<file path="config.mk">
export PLATFORM = asap7
export DESIGN_NAME = onehot_priority_serializer_flat
export DESIGN_NICKNAME = d
export VERILOG_FILES = /design/src/rtl/onehot_priority_serializer_if.sv /design/src/rtl/onehot_priority_serializer.sv /design/src/flat_wrapper.sv
export SDC_FILE = /design/constraint.sdc
export NUM_CORES = 1
export LEC_CHECK = 0
export BUFFER_PORTS_ARGS = -buffer_cell BUFx4_ASAP7_75t_R
export CAP_MARGIN = 20
export CORE_MARGIN = 1
export CORE_UTILIZATION = 30
export CORNER = WC
export DETAILED_ROUTE_END_ITERATION = 12
export PLACE_DENSITY = 0.53
export SETUP_SLACK_MARGIN = 20.0
export SLEW_MARGIN = 20
export SYNTH_ARGS = -nofsm -noshare
export SYNTH_HDL_FRONTEND = slang
export SYNTH_SLANG_ARGS = --single-unit
</file>
<file path="constraint.sdc">
# times in ps, capacitances in fF
create_clock -name clk -period 400 [get_ports clk]
set_input_delay 60 -clock clk [delete_from_list [all_inputs] [get_ports clk]]
set_output_delay 60 -clock clk [all_outputs]
set_load 3 [all_outputs]
</file>
<file path="src/rtl/onehot_priority_serializer_if.sv">
// Handshake bundle for onehot_priority_serializer: a request vector goes in,
// and one set-bit index comes out per output beat.
interface onehot_priority_serializer_if #(
  parameter int unsigned WIDTH = 8
);
  localparam int unsigned IDX_W = $clog2(WIDTH);

  logic             in_valid;
  logic             in_ready;
  logic [WIDTH-1:0] in_vec;
  logic             out_valid;
  logic             out_ready;
  logic [IDX_W-1:0] out_idx;
  logic             out_last;
  logic             busy;

  modport master (
    output in_valid, in_vec, out_ready,
    input  in_ready, out_valid, out_idx, out_last, busy
  );

  modport slave (
    input  in_valid, in_vec, out_ready,
    output in_ready, out_valid, out_idx, out_last, busy
  );
endinterface

</file>
<file path="src/rtl/onehot_priority_serializer.sv">
// Serializes every set bit of a request vector into one index per handshake,
// in priority order. Optional one-hot checker (vec_err) under `ONEHOT_CHECK_EN.
module onehot_priority_serializer #(
  parameter int unsigned WIDTH     = 8,
  parameter bit          LSB_FIRST = 1'b1
) (
  input  logic                         clk,
  input  logic                         rst_n,
  onehot_priority_serializer_if.slave  bus
`ifdef ONEHOT_CHECK_EN
  ,
  output logic                         vec_err
`endif
);
  localparam int unsigned IDX_W = $clog2(WIDTH);

  localparam logic [0:0] IDLE  = 1'b0;
  localparam logic [0:0] DRAIN = 1'b1;

  logic [0:0]       state_q, state_d;
  logic [WIDTH-1:0] pend_q, pend_d;
  logic [WIDTH-1:0] clr_mask;
  logic [IDX_W-1:0] sel;
  logic             drain;
  logic             last;
  logic             out_hs;
  logic             in_rdy;
  logic             accept;

  // Scan from the low-priority end so the highest-priority set bit wins.
  always_comb begin
    sel = '0;
    for (int unsigned i = 0; i < WIDTH; i++) begin
      if (LSB_FIRST) begin
        if (pend_q[WIDTH-1-i]) sel = IDX_W'(WIDTH-1-i);
      end else begin
        if (pend_q[i]) sel = IDX_W'(i);
      end
    end
  end

  assign drain    = (state_q == DRAIN);
  assign last     = drain && $onehot(pend_q);
  assign out_hs   = drain && bus.out_ready;
  assign in_rdy   = !drain || (bus.out_ready && last);
  assign accept   = bus.in_valid && in_rdy;
  assign clr_mask = WIDTH'(1) << sel;

  assign bus.in_ready  = in_rdy;
  assign bus.out_valid = drain;
  assign bus.out_idx   = drain ? sel : '0;
  assign bus.out_last  = last;
  assign bus.busy      = drain;

  // An accept on the last-index beat overrides the clear, giving zero-bubble hand-over.
  always_comb begin
    pend_d  = pend_q;
    state_d = state_q;
    if (out_hs) begin
      pend_d = pend_q & ~clr_mask;
      if (last) state_d = IDLE;
    end
    if (accept) begin
      pend_d  = bus.in_vec;
      state_d = (|bus.in_vec) ? DRAIN : IDLE;
    end
  end

  always_ff @(posedge clk or negedge rst_n) begin
    if (!rst_n) begin
      state_q <= IDLE;
      pend_q  <= '0;
    end else begin
      state_q <= state_d;
      pend_q  <= pend_d;
    end
  end

`ifdef ONEHOT_CHECK_EN
  logic err_q;

  always_ff @(posedge clk or negedge rst_n) begin
    if (!rst_n) err_q <= 1'b0;
    else        err_q <= accept && !$onehot(bus.in_vec);
  end

  assign vec_err = err_q;
`endif
endmodule

</file>
<file path="src/flat_wrapper.sv">
// flat-port wrapper written by rule: the top's interface ports become plain ports
module onehot_priority_serializer_flat 
#(
  parameter int unsigned WIDTH     = 8,
  parameter bit          LSB_FIRST = 1'b1
)
  (clk, rst_n, bus_in_valid, bus_in_vec, bus_out_ready, bus_in_ready, bus_out_valid, bus_out_idx, bus_out_last, bus_busy);
  onehot_priority_serializer_if #(.WIDTH(WIDTH)) bus_i ();
  input  logic clk;
  input  logic rst_n;
  input wire logic [$bits(bus_i.in_valid)-1:0] bus_in_valid;
  input wire logic [$bits(bus_i.in_vec)-1:0] bus_in_vec;
  input wire logic [$bits(bus_i.out_ready)-1:0] bus_out_ready;
  output wire logic [$bits(bus_i.in_ready)-1:0] bus_in_ready;
  output wire logic [$bits(bus_i.out_valid)-1:0] bus_out_valid;
  output wire logic [$bits(bus_i.out_idx)-1:0] bus_out_idx;
  output wire logic [$bits(bus_i.out_last)-1:0] bus_out_last;
  output wire logic [$bits(bus_i.busy)-1:0] bus_busy;
  assign bus_i.in_valid = bus_in_valid;
  assign bus_i.in_vec = bus_in_vec;
  assign bus_i.out_ready = bus_out_ready;
  assign bus_in_ready = bus_i.in_ready;
  assign bus_out_valid = bus_i.out_valid;
  assign bus_out_idx = bus_i.out_idx;
  assign bus_out_last = bus_i.out_last;
  assign bus_busy = bus_i.busy;
  onehot_priority_serializer #(.WIDTH(WIDTH), .LSB_FIRST(LSB_FIRST)) u_core (.clk(clk), .rst_n(rst_n), .bus(bus_i));
endmodule
</file>
==> impl_results.md, run 1 <==
* Gr usage total at 0.0586
* Clock Skew at 4.91 ps
* Drt first-iter violations at 34
* Register bit count reported by yosys at 9
* CP delay by family, top: flip-flops
* Max Fanout on Critical Path at 4
* Final hold vios at 0
* Sw power at about 130 uW
* Port bufs at 18
* Placeable Area at approximately 44 um^2
* M4 wire length at 22 um
* Max_slew headroom at 0.760
* TritonCTS buffer count at 3
* # IOs at 19
* Combinational power share at 0.836
* Synth warnings at 1
* Initial core utilization at 0.315
* Post-synthesis cell count at roughly 100
* Clock latency at the later pin of the worst-skew pair at 59 ps
* Int Pwr at 201 uW
* Dpl hpwl at between 200 and 300 um
* Layout area overhead at 49.4%
* Area of the mapped netlist at between 10 and 15 um^2
* Number of setup violations in the final report at 14
* Worst path max stage delay at around 120 ps
* Avg WL per Cell at about 1.6 um
* RSZ-0062 raised after global routing: yes
* Synthesized area per cell at around 0.14 um^2
* Largest net degree at the start of global routing at 10
* Clk buf depth at 2
* Final ANT Viol Nets at 0
* Num rows at 24
* Maximum VDD drop at approximately 3.5 mV
* Post-layout min period at 469 ps
* GRT overflow at 0
* Leakage power at around 230 nW
* Slew @ Worst Pin at 76.7 ps
* Worst path slowest cell: DFFASRHQNx1
* Antenna cells at 0
* First-pass GRT wire length at 564 um
* GPL Wtd Cong at around 0.49
* # DRC at 0
* Setup crit start kind: flop
* Nets at 181
* Fmax at 2130 MHz
* Sequential Power Share at 0.116
* Setup CP Type: flop to output pin
* Clock Power Share at 0.047
* Sw Ratio at 0.392
* 1st-pass router iterations at 4
* Number of global-route vias before repair at ~1200
* Htree depth at 1
* WL M2 at roughly 140 um
* Synth unique cells at 33
* Fin cells at about 220
* Slew Viols, Final at 0
* Period utilisation layout at 1.17
* Total number of vias at 1206
* Max Cap Violations at 0
* Bufs and invs on worst path at 2
* Violated checks: setup timing
* Placed insts at 190
* Die height at a little under 9 um
* M3 Routed Length at approximately 180 um
* Share of cells above drive strength 1 at 0.583
* Clock sinks at 9
* Chip width at just under 9 um
* CP arrival at approximately 400 ps
* Pwr Density at roughly 16000 nW/um^2
* CTS tree: built
* Critical path, cell by cell: XOR2x1 -> BUFx3 -> AO221x2 -> AO211x2 -> NAND2x2 -> BUFx6f
* Critical Path Sink Type: output pin
* Sequential share of the synthesized area at 0.248
* Detailed Route WL at between 300 and 400 um
* Worst Slack Setup Final at -68.7 ps
* Die area at 77.0 um^2
* Worst-path clk slew at 31 ps
* Hold_ws at around 22 ps
* Worst EP required at 340 ps
* Status: finished, violations left
* Hold crit path type: input pin to asynchronous set/reset pin
* Root Buffer: BUFx2
* Vias per cell at ~5.6
## final cells by class
class                           instances  area, um^2
Clock buffer                            4       0.292
Tie cell                                9       0.394
Inverter                               13       0.583
Multi-Input combinational cell         67        8.57
Fill cell                             263        23.2
Sequential cell                         9        3.41
Tap cell                               48        1.40
Timing Repair Buffer                   66        5.93
## kinds of logic after synthesis
family | Yosys count | synth area share
AOI/OAI and AO/OA | 29 | 0.291
xor gates and xnor gates | 8 | 0.0952
buffers and inverters | 25 | 0.150
DFF | 9 | 0.248
other | 1 | 0.00317
and+or+nand+nor | 30 | 0.213
## sequential cells by signal, indices dropped and copies added, names as in the netlist
signal,flops
u_core.bus.busy,1
u_core.pend_q,8
## metrics by stage
| stage | utilization | worst slack [ps] | power [mW] | cell area [um^2] | setup TNS, ps |
|---|---|---|---|---|---|
| 3_3_place_gp | 0.409 | -22.0 | 0.254 | 17.9 | -148 |
| 2_1_floorplan | - | -57.8 | 0.204 | 14.2 | -144 |
| 6_report | 0.471 | -68.7 | 0.331 | 20.6 | -621 |
| 4_1_cts | 0.462 | -72.8 | 0.321 | 20.2 | -614 |
| 3_5_place_dp | 0.409 | -23.7 | 0.255 | 17.9 | -180 |
| 5_1_grt | 0.471 | -80.9 | 0.343 | 20.6 | -779 |
## what timing repair did
action | in CTS | in global routing
endpoints found under the hold margin | 4 | 0
setup endpoints to repair | 14 | 16
hold buffers | 1 | 0
gates resized for setup | 27 | 3
gates cloned | 0 | 0
pin swaps | 19 | 13
setup buffers | 18 | 4
## worst paths after layout
path / to / slack, ps / cells after the start / from
worst max-delay path: bus_in_ready / -69 / 6 / u_core.pend_q[4]$_DFFE_PN0P_
worst min-delay path: u_core.pend_q[6]$_DFFE_PN0P_ / 22 / 2 / rst_n
worst max register to register: u_core.pend_q[0]$_DFFE_PN0P_ / -61 / 9 / u_core.pend_q[4]$_DFFE_PN0P_
worst min register to register: u_core.pend_q[2]$_DFFE_PN0P_ / 173 / 4 / u_core.pend_q[2]$_DFFE_PN0P_
max in group asynchronous: u_core.pend_q[2]$_DFFE_PN0P_ / 357 / 2 / rst_n
min in group clk: u_core.pend_q[1]$_DFFE_PN0P_ / 40 / 2 / bus_in_vec[1]
## cell usage after synthesis, drive strengths merged
cell type  count  area share
OAI21          3       0.025
BUF           12        0.11
NOR2           5       0.032
XNOR2          4       0.047
AND3           2       0.013
NOR3           1       0.012
OR4            4       0.030
OA211          5       0.042
AOI22          1       0.011
AOI211         3       0.038
AO22           2       0.019
NAND2          3       0.019
AO21           5       0.032
OR2            2       0.013
AO211          3       0.051
OR5            2       0.017
AO221          1       0.012
NAND3          1       0.012
OA31           1       0.016
AND4           2       0.016
INV           13       0.041
DFFASRHQN      9        0.25
OA21           1      0.0074
TIEHI          1      0.0032
AND2           4       0.025
OR3            4       0.025
OA222          1       0.013
AO32           3       0.025
XOR2           4       0.049
## cells in the final DEF, fill, tap and decap left out, drive strengths merged, types with 4 or more instances in the layout
cell,instances
AND2,4
OA211,5
BUF,70
OR3,4
OR4,4
XNOR2,4
NOR2,5
DFFASRHQN,9
AO21,5
TIEHI,9
XOR2,4
INV,13
## power by group through the flow
stage | Combinational, mW | Clock, mW | Sequential, mW
final | 0.277 | 0.0157 | 0.0385
after global routing | 0.287 | 0.0166 | 0.0393
after CTS | 0.266 | 0.0159 | 0.0388
after detailed placement | 0.216 | 0 | 0.0397
after global placement | 0.214 | 0 | 0.0394
after floorplan | 0.168 | 0 | 0.0362
## routing by layer
metal | track usage | share of wire | vias to the layer above
M1 | - | - | 480
M2 | 0.127 | 0.40 | 655
M3 | 0.125 | 0.51 | 60
M4 | 0.0177 | 0.064 | 11
M5 | 0.0112 | 0.017 | 0
M6 | 0 | 0 | 0
M7 | 0 | 0 | -
(Power assumes the default switching activity.)
==> run 2, diff against run 1 <==
CELL_PAD_IN_SITES_DETAIL_PLACEMENT = 1   (was default)
CELL_PAD_IN_SITES_GLOBAL_PLACEMENT = 1   (was default)
CTS_BUF_LIST = BUFx2_ASAP7_75t_R   (was default)
PLACE_DENSITY = 0.62   (was 0.53)
==> impl_results.md, run 2 (same netlist as run 1, synthesis figures left out) <==
* Die height at 8.78 um (unchanged)
* Die area at 77.0 um^2 (unchanged)
* Final hold vios at 0 (unchanged)
* First-pass GRT wire length at 618 um (+9.6%)
* Commonest cells after routing, fill and taps aside: BUFx2, BUFx3, BUFx4, INVx1
* Status: finished, violations left
* Critical Path Sink Type: output pin
* Placed Area at 17.9 um^2 (+0.16%)
* # IOs at 19 (unchanged)
* Reg-to-Reg Start: u_core.pend_q[7]$_DFFE_PN0P_
* M3 Routed Length at 219 um (+24%)
* Port bufs at 18 (unchanged)
* Worst Slack Setup Final at -79.6 ps (-10.9 ps)
* Int Pwr at 197 uW (-1.8%)
* Worst-path clk slew at 32 ps (about the same)
* Nets at 178 (-1.7%)
* Placed insts at 190 (unchanged)
* Clk buf depth at 2 (unchanged)
* Max reg flops at 8 (unchanged)
* Multi-input logic area at 8.49 um^2 (-1.0%)
* Worst path max stage delay at 119 ps (+2 ps)
* TNS Setup at -807 ps (-186 ps)
* RSZ-0062 raised after global routing: yes
* TritonCTS buffer count at 3 (unchanged)
* Total number of vias at 1219 (+1.1%)
* 1st-pass router iterations at 3 (-1)
* DP Worst Slack at -37.5 ps (-13.8 ps)
* Fin cells at 213 (-1.4%)
* Clock Power Share at 0.049 (+0.002)
* Leakage power at 231 nW (-0.29%)
* Worst path slowest cell: DFFASRHQNx1
* WL M2 at 139 um (unchanged)
* Num rows at 24 (unchanged)
* Detailed Route WL at 394 um (+14%)
* Setup CP Type: flop to output pin
* Combinational power share at 0.833 (-0.003)
* Dpl hpwl at 293 um (+6.9%)
* # DRC at 0 (unchanged)
* Drt first-iter violations at 10 (-71%)
* FF-to-FF setup slack at -74 ps (-14 ps)
* Largest Register: u_core.pend_q
* Final ANT Viol Nets at 0 (unchanged)
* Hold crit path type: input pin to asynchronous set/reset pin
* Sw Ratio at 0.398 (+0.00626)
* R2R Path End: u_core.pend_q[4]$_DFFE_PN0P_
* Setup crit start kind: flop
* Sequential Power Share at 0.118 (+0.002)
* Worst EP required at 340 ps (about the same)
* Number of fillers in the final layout at 314 (+19%)
* Register area at 3.41 um^2 (unchanged)
* Register-to-Register Path Depth at 8 (-1)
* Largest net degree at the start of global routing at 10 (unchanged)
* Number of global-route vias before repair at 1275 (+5.9%)
* Max Cap Violations at 0 (unchanged)
* Share of cells above drive strength 1 at 0.570 (-0.0136)
* Number of setup violations in the final report at 13 (-1)
* Fmax at 2080 MHz (-2.3%)
* Gr usage total at 0.0657 (+0.00714)
* Avg WL per Cell at 1.85 um (+16%)
* CP arrival at 420 ps (+11 ps)
* Max Fanout on Critical Path at 4 (unchanged)
* CTS tree: built
* GPL Wtd Cong at 0.480 (-1.6%)
* Max_slew headroom at 0.765 (+0.00495)
* Violated checks: setup timing
* Chip width at 8.78 um (unchanged)
* Total Power at 328 uW (-0.74%)
* Slew Viols, Final at 0 (unchanged)
* Commonest non-fill, non-tap cell in the layout: BUFx2
* Antenna cells at 0 (unchanged)
* M4 wire length at 24 um (+9.1%)
* Pwr Density at 16100 nW/um^2 (-0.11%)
* GRT overflow at 0 (unchanged)
* Vias per cell at 5.72 (+2.5%)
* Htree depth at 1 (unchanged)
* Initial core utilization at 0.315 (unchanged)
* Finished Cell Area at 20.5 um^2 (-0.64%)
* Root Buffer: BUFx2
* Slew @ Worst Pin at 75.1 ps (-1.58 ps)
* Clock sinks at 9 (unchanged)
* Period utilisation layout at 1.20 (+0.0273)
* Critical path, cell by cell: XOR2x2 -> BUFx3 -> AO221x2 -> AO211x2 -> NAND2x2 -> BUFx6f
* Clock Skew at 4.33 ps (-0.581 ps)
* Layout area overhead at 48.5%
* Maximum VDD drop at 2.84 mV (-19%)
* Post-layout min period at 480 ps (+10.9 ps)
* Placeable Area at 43.7 um^2 (unchanged)
* Sw power at 131 uW (+0.84%)
* Clock latency at the later pin of the worst-skew pair at 59 ps (about the same)
[run 2: cell count changes in the layout (fill, tap and decap cells not counted)]
cell,delta
BUFx2,-11
BUFx3,+6
BUFx4,+1
BUFx6f,+1
INVx1,+1
INVx2,-1
OR2x2,+1
OR2x6,-1
[run 2: metal layers]
layer / up-vias / global-route usage / share of wire
M1: 474 / - / -
M2: 677 / 0.124 / 0.35
M3: 56 / 0.154 / 0.56
M4: 12 / 0.0198 / 0.061
M5: 0 / 0.0152 / 0.025
M6: 0 / 0 / 0
M7: - / 0 / 0
[run 2: through the flow]
stage	util	hold WS (ps)
4_1_cts	0.462	21.6
2_1_floorplan	-	31.8
6_report	0.468	20.7
3_3_place_gp	0.410	66.3
5_1_grt	0.468	19.6
3_5_place_dp	0.410	66.4
[run 2: repair_timing]
action                                  in CTS  in global routing
pin swaps                                   21                  6
hold buffers                                 1                  0
setup buffers                               15                  3
endpoints found under the setup margin      14                 16
hold endpoints to repair                     4                  0
resized for setup                           31                  1
[run 2: power by group through the flow]
stage	Combinational [mW]	Sequential, mW	Clock [mW]
3_3_place_gp	0.217	0.0391	0
6_report	0.274	0.0389	0.0160
3_5_place_dp	0.219	0.0397	0
2_1_floorplan	0.168	0.0362	0
4_1_cts	0.268	0.0394	0.0161
5_1_grt	0.284	0.0396	0.0167
[run 2: layout make-up]
type	instances	area share
clock buffer	4	0.0143
tap	48	0.0684
multi-input combinational	67	0.415
inverter	13	0.0278
sequential	9	0.167
tie	9	0.0192
timing repair buffer	63	0.289
[run 2: how the worst max path moves through the flow]
stage                                 startpoint  slack [ps]                            to  cells past startpoint
floorplan           u_core.pend_q[1]$_DFFE_PN0P_         -58  u_core.pend_q[6]$_DFFE_PN0P_                      7
global placement    u_core.pend_q[5]$_DFFE_PN0P_         -27  u_core.pend_q[6]$_DFFE_PN0P_                      6
detailed placement  u_core.pend_q[4]$_DFFE_PN0P_         -38  u_core.pend_q[6]$_DFFE_PN0P_                      6
CTS                 u_core.pend_q[5]$_DFFE_PN0P_         -77                  bus_in_ready                      6
global route        u_core.pend_q[7]$_DFFE_PN0P_         -93                  bus_in_ready                      6
finish              u_core.pend_q[7]$_DFFE_PN0P_         -80                  bus_in_ready                      6
[run 2: critical path, delay by kind of cell, from the launching register on]
family | cells | cell delay (ps)
and+or+nand+nor | 1 | 20
buffers and inverters | 2 | 58
AOI/OAI and AO/OA | 2 | 102
DFF | 1 | 119
xor gates and xnor gates | 1 | 59
==> run 3, diff against run 2 <==
CORE_ASPECT_RATIO = 2   (was default)
SETUP_SLACK_MARGIN = 15.0   (was 20.0)
==> impl_results.md, run 3 (same netlist as run 1, synthesis figures left out) <==
* Total number of vias at 1240 (+1.7%)
* Clock latency at the later pin of the worst-skew pair at 61 ps (about the same)
* CP arrival at 420 ps (about the same)
* Initial core utilization at 0.307 (-0.00818)
* DP Worst Slack at -27.5 ps (+10.1 ps)
* Placed insts at 210 (+11%)
* GRT overflow at 0 (unchanged)
* Multi-input logic area at 8.63 um^2 (+1.7%)
* Critical Path Sink Type: output pin
* Violated checks: setup timing
* CTS tree: built
* Clock sinks at 9 (unchanged)
* Commonest cells after routing, fill and taps aside: BUFx2, BUFx3, INVx1, BUFx4
* Number of setup violations in the final report at 14 (+1)
* Leakage power at 225 nW (-2.8%)
* FF-to-FF setup slack at -74 ps (about the same)
* Htree depth at 1 (unchanged)
* Status: finished, violations left
* Worst EP required at 340 ps (about the same)
* Num rows at 35 (+46%)
* Slew @ Worst Pin at 88.0 ps (+12.9 ps)
* Fin cells at 232 (+8.9%)
* 1st-pass router iterations at 2 (-1)
* Largest net degree at the start of global routing at 10 (unchanged)
* Vias per cell at 5.34 (-6.6%)
* Pwr Density at 15700 nW/um^2 (-2.3%)
* Clk buf depth at 2 (unchanged)
* Commonest non-fill, non-tap cell in the layout: BUFx2
* Register area at 3.41 um^2 (unchanged)
* Max_slew headroom at 0.725 (-0.0403)
* Fmax at 2080 MHz (about the same)
* # IOs at 19 (unchanged)
* Antenna cells at 0 (unchanged)
* Clock Skew at 3.82 ps (-0.511 ps)
* Layout area overhead at 51.3%
* GPL Wtd Cong at 0.550 (+15%)
* Max Cap Violations at 0 (unchanged)
* Hold crit path type: input pin to asynchronous set/reset pin
* Final ANT Viol Nets at 0 (unchanged)
* Setup CP Type: flop to output pin
* Util after Layout at 0.464 (-0.00338)
* TNS Setup at -773 ps (+33.3 ps)
* Worst-path clk slew at 33 ps (about the same)
* Gr usage total at 0.0667 (+0.000954)
* Number of fillers in the final layout at 323 (+2.9%)
* Share of cells above drive strength 1 at 0.568 (-0.00180)
* Detailed Route WL at 419 um (+6.3%)
* # DRC at 0 (unchanged)
* Post-layout min period at 480 ps (+0.0253 ps)
* Avg WL per Cell at 1.81 um (-2.4%)
* Slew Viols, Final at 0 (unchanged)
* Dpl hpwl at 341 um (+17%)
* Worst Slack Setup Final at -79.7 ps (-0.0253 ps)
* RSZ-0062 raised after global routing: yes
* Finished Cell Area at 20.8 um^2 (+1.9%)
* Placeable Area at 44.9 um^2 (+2.7%)
* Drt first-iter violations at 27 (+17)
* Die area at 78.7 um^2 (+2.2%)
* Max Fanout on Critical Path at 4 (unchanged)
* Number of global-route vias before repair at 1206 (-5.4%)
* Die height at 11.6 um (+32%)
* Chip width at 6.79 um (-23%)
* Port bufs at 18 (unchanged)
* Root Buffer: BUFx2
* Max reg flops at 8 (unchanged)
* Nets at 175 (-1.7%)
* Final hold vios at 0 (unchanged)
* Largest Register: u_core.pend_q
* Placed Area at 18.3 um^2 (+2.4%)
* Maximum VDD drop at 6.05 mV (+110%)
* TritonCTS buffer count at 3 (unchanged)
* Period utilisation layout at 1.20 (about the same)
* Setup crit start kind: flop
* First-pass GRT wire length at 614 um (-0.65%)
## run 3: changes by cell type in the layout (fill, tap and decap cells not counted)
| cell | delta |
|---|---|
| INVx2 | +1 |
| OR2x6 | +1 |
| BUFx3 | -4 |
| OR2x2 | -1 |
| NOR2x1 | -1 |
| NOR2x2 | +1 |
| BUFx2 | +2 |
| BUFx6f | -1 |
| BUFx4 | -1 |
## run 3: final timing paths
path	startpoint	depth (start not counted)	endpoint
setup / recovery	u_core.pend_q[4]$_DFFE_PN0P_	6	bus_in_ready
hold / removal	rst_n	2	u_core.bus.busy$_DFFE_PN0P_
setup reg to reg	u_core.pend_q[4]$_DFFE_PN0P_	8	u_core.pend_q[4]$_DFFE_PN0P_
hold reg to reg	u_core.pend_q[6]$_DFFE_PN0P_	3	u_core.pend_q[6]$_DFFE_PN0P_
max in group asynchronous	rst_n	2	u_core.pend_q[7]$_DFFE_PN0P_
min in group clk	bus_in_vec[1]	2	u_core.pend_q[1]$_DFFE_PN0P_
## run 3: what timing repair did
item                                   CTS  global route
hold buffers                             1             0
gates resized for setup                 22            11
endpoints found under the hold margin    9             0
setup buffers                            8            10
pin swaps                               18            10
setup endpoints to repair               16            16
## run 3: final cells by class
| cell class | instances | share of cell area |
|---|---|---|
| clock buffers | 3 | 0.0105 |
| clock inverters | 1 | 0.00280 |
| inverters | 13 | 0.0273 |
| multi-input cells | 67 | 0.414 |
| flip-flops and latches | 9 | 0.164 |
| well taps | 70 | 0.0979 |
| tie cells | 9 | 0.0189 |
| repair buffers | 60 | 0.265 |
## run 3: metrics by stage
stage	total power [mW]	hold WS (ps)
floorplan	0.204	31.8
global placement	0.247	66.5
detailed placement	0.250	66.7
CTS	0.294	18.7
global route	0.338	17.2
finish	0.327	19.7
## run 3: power breakdown
part | leakage [nW] | total [mW] | internal [mW] | switching, mW
combinational | 201 | 0.272 | 0.156 | 0.116
clock | 3.54 | 0.0154 | 0.00649 | 0.00891
sequential | 20.2 | 0.0398 | 0.0300 | 0.00968
total | 225 | 0.327 | 0.192 | 0.134
## run 3: critical path: stages (launching register included)
cell	delay [ps]
DFFASRHQNx1	119
XOR2x1	54
BUFx3	36
AO221x2	57
AO211x2	43
NAND2x2	20
BUFx6f	28
## run 3: per-layer routing
layer  GRT usage  wire [um]  share of wire
M7             0          0              0
M6             0          0              0
M5        0.0273         15          0.036
M4        0.0129         23          0.055
M3         0.172        267           0.64
M2        0.0990        112           0.27
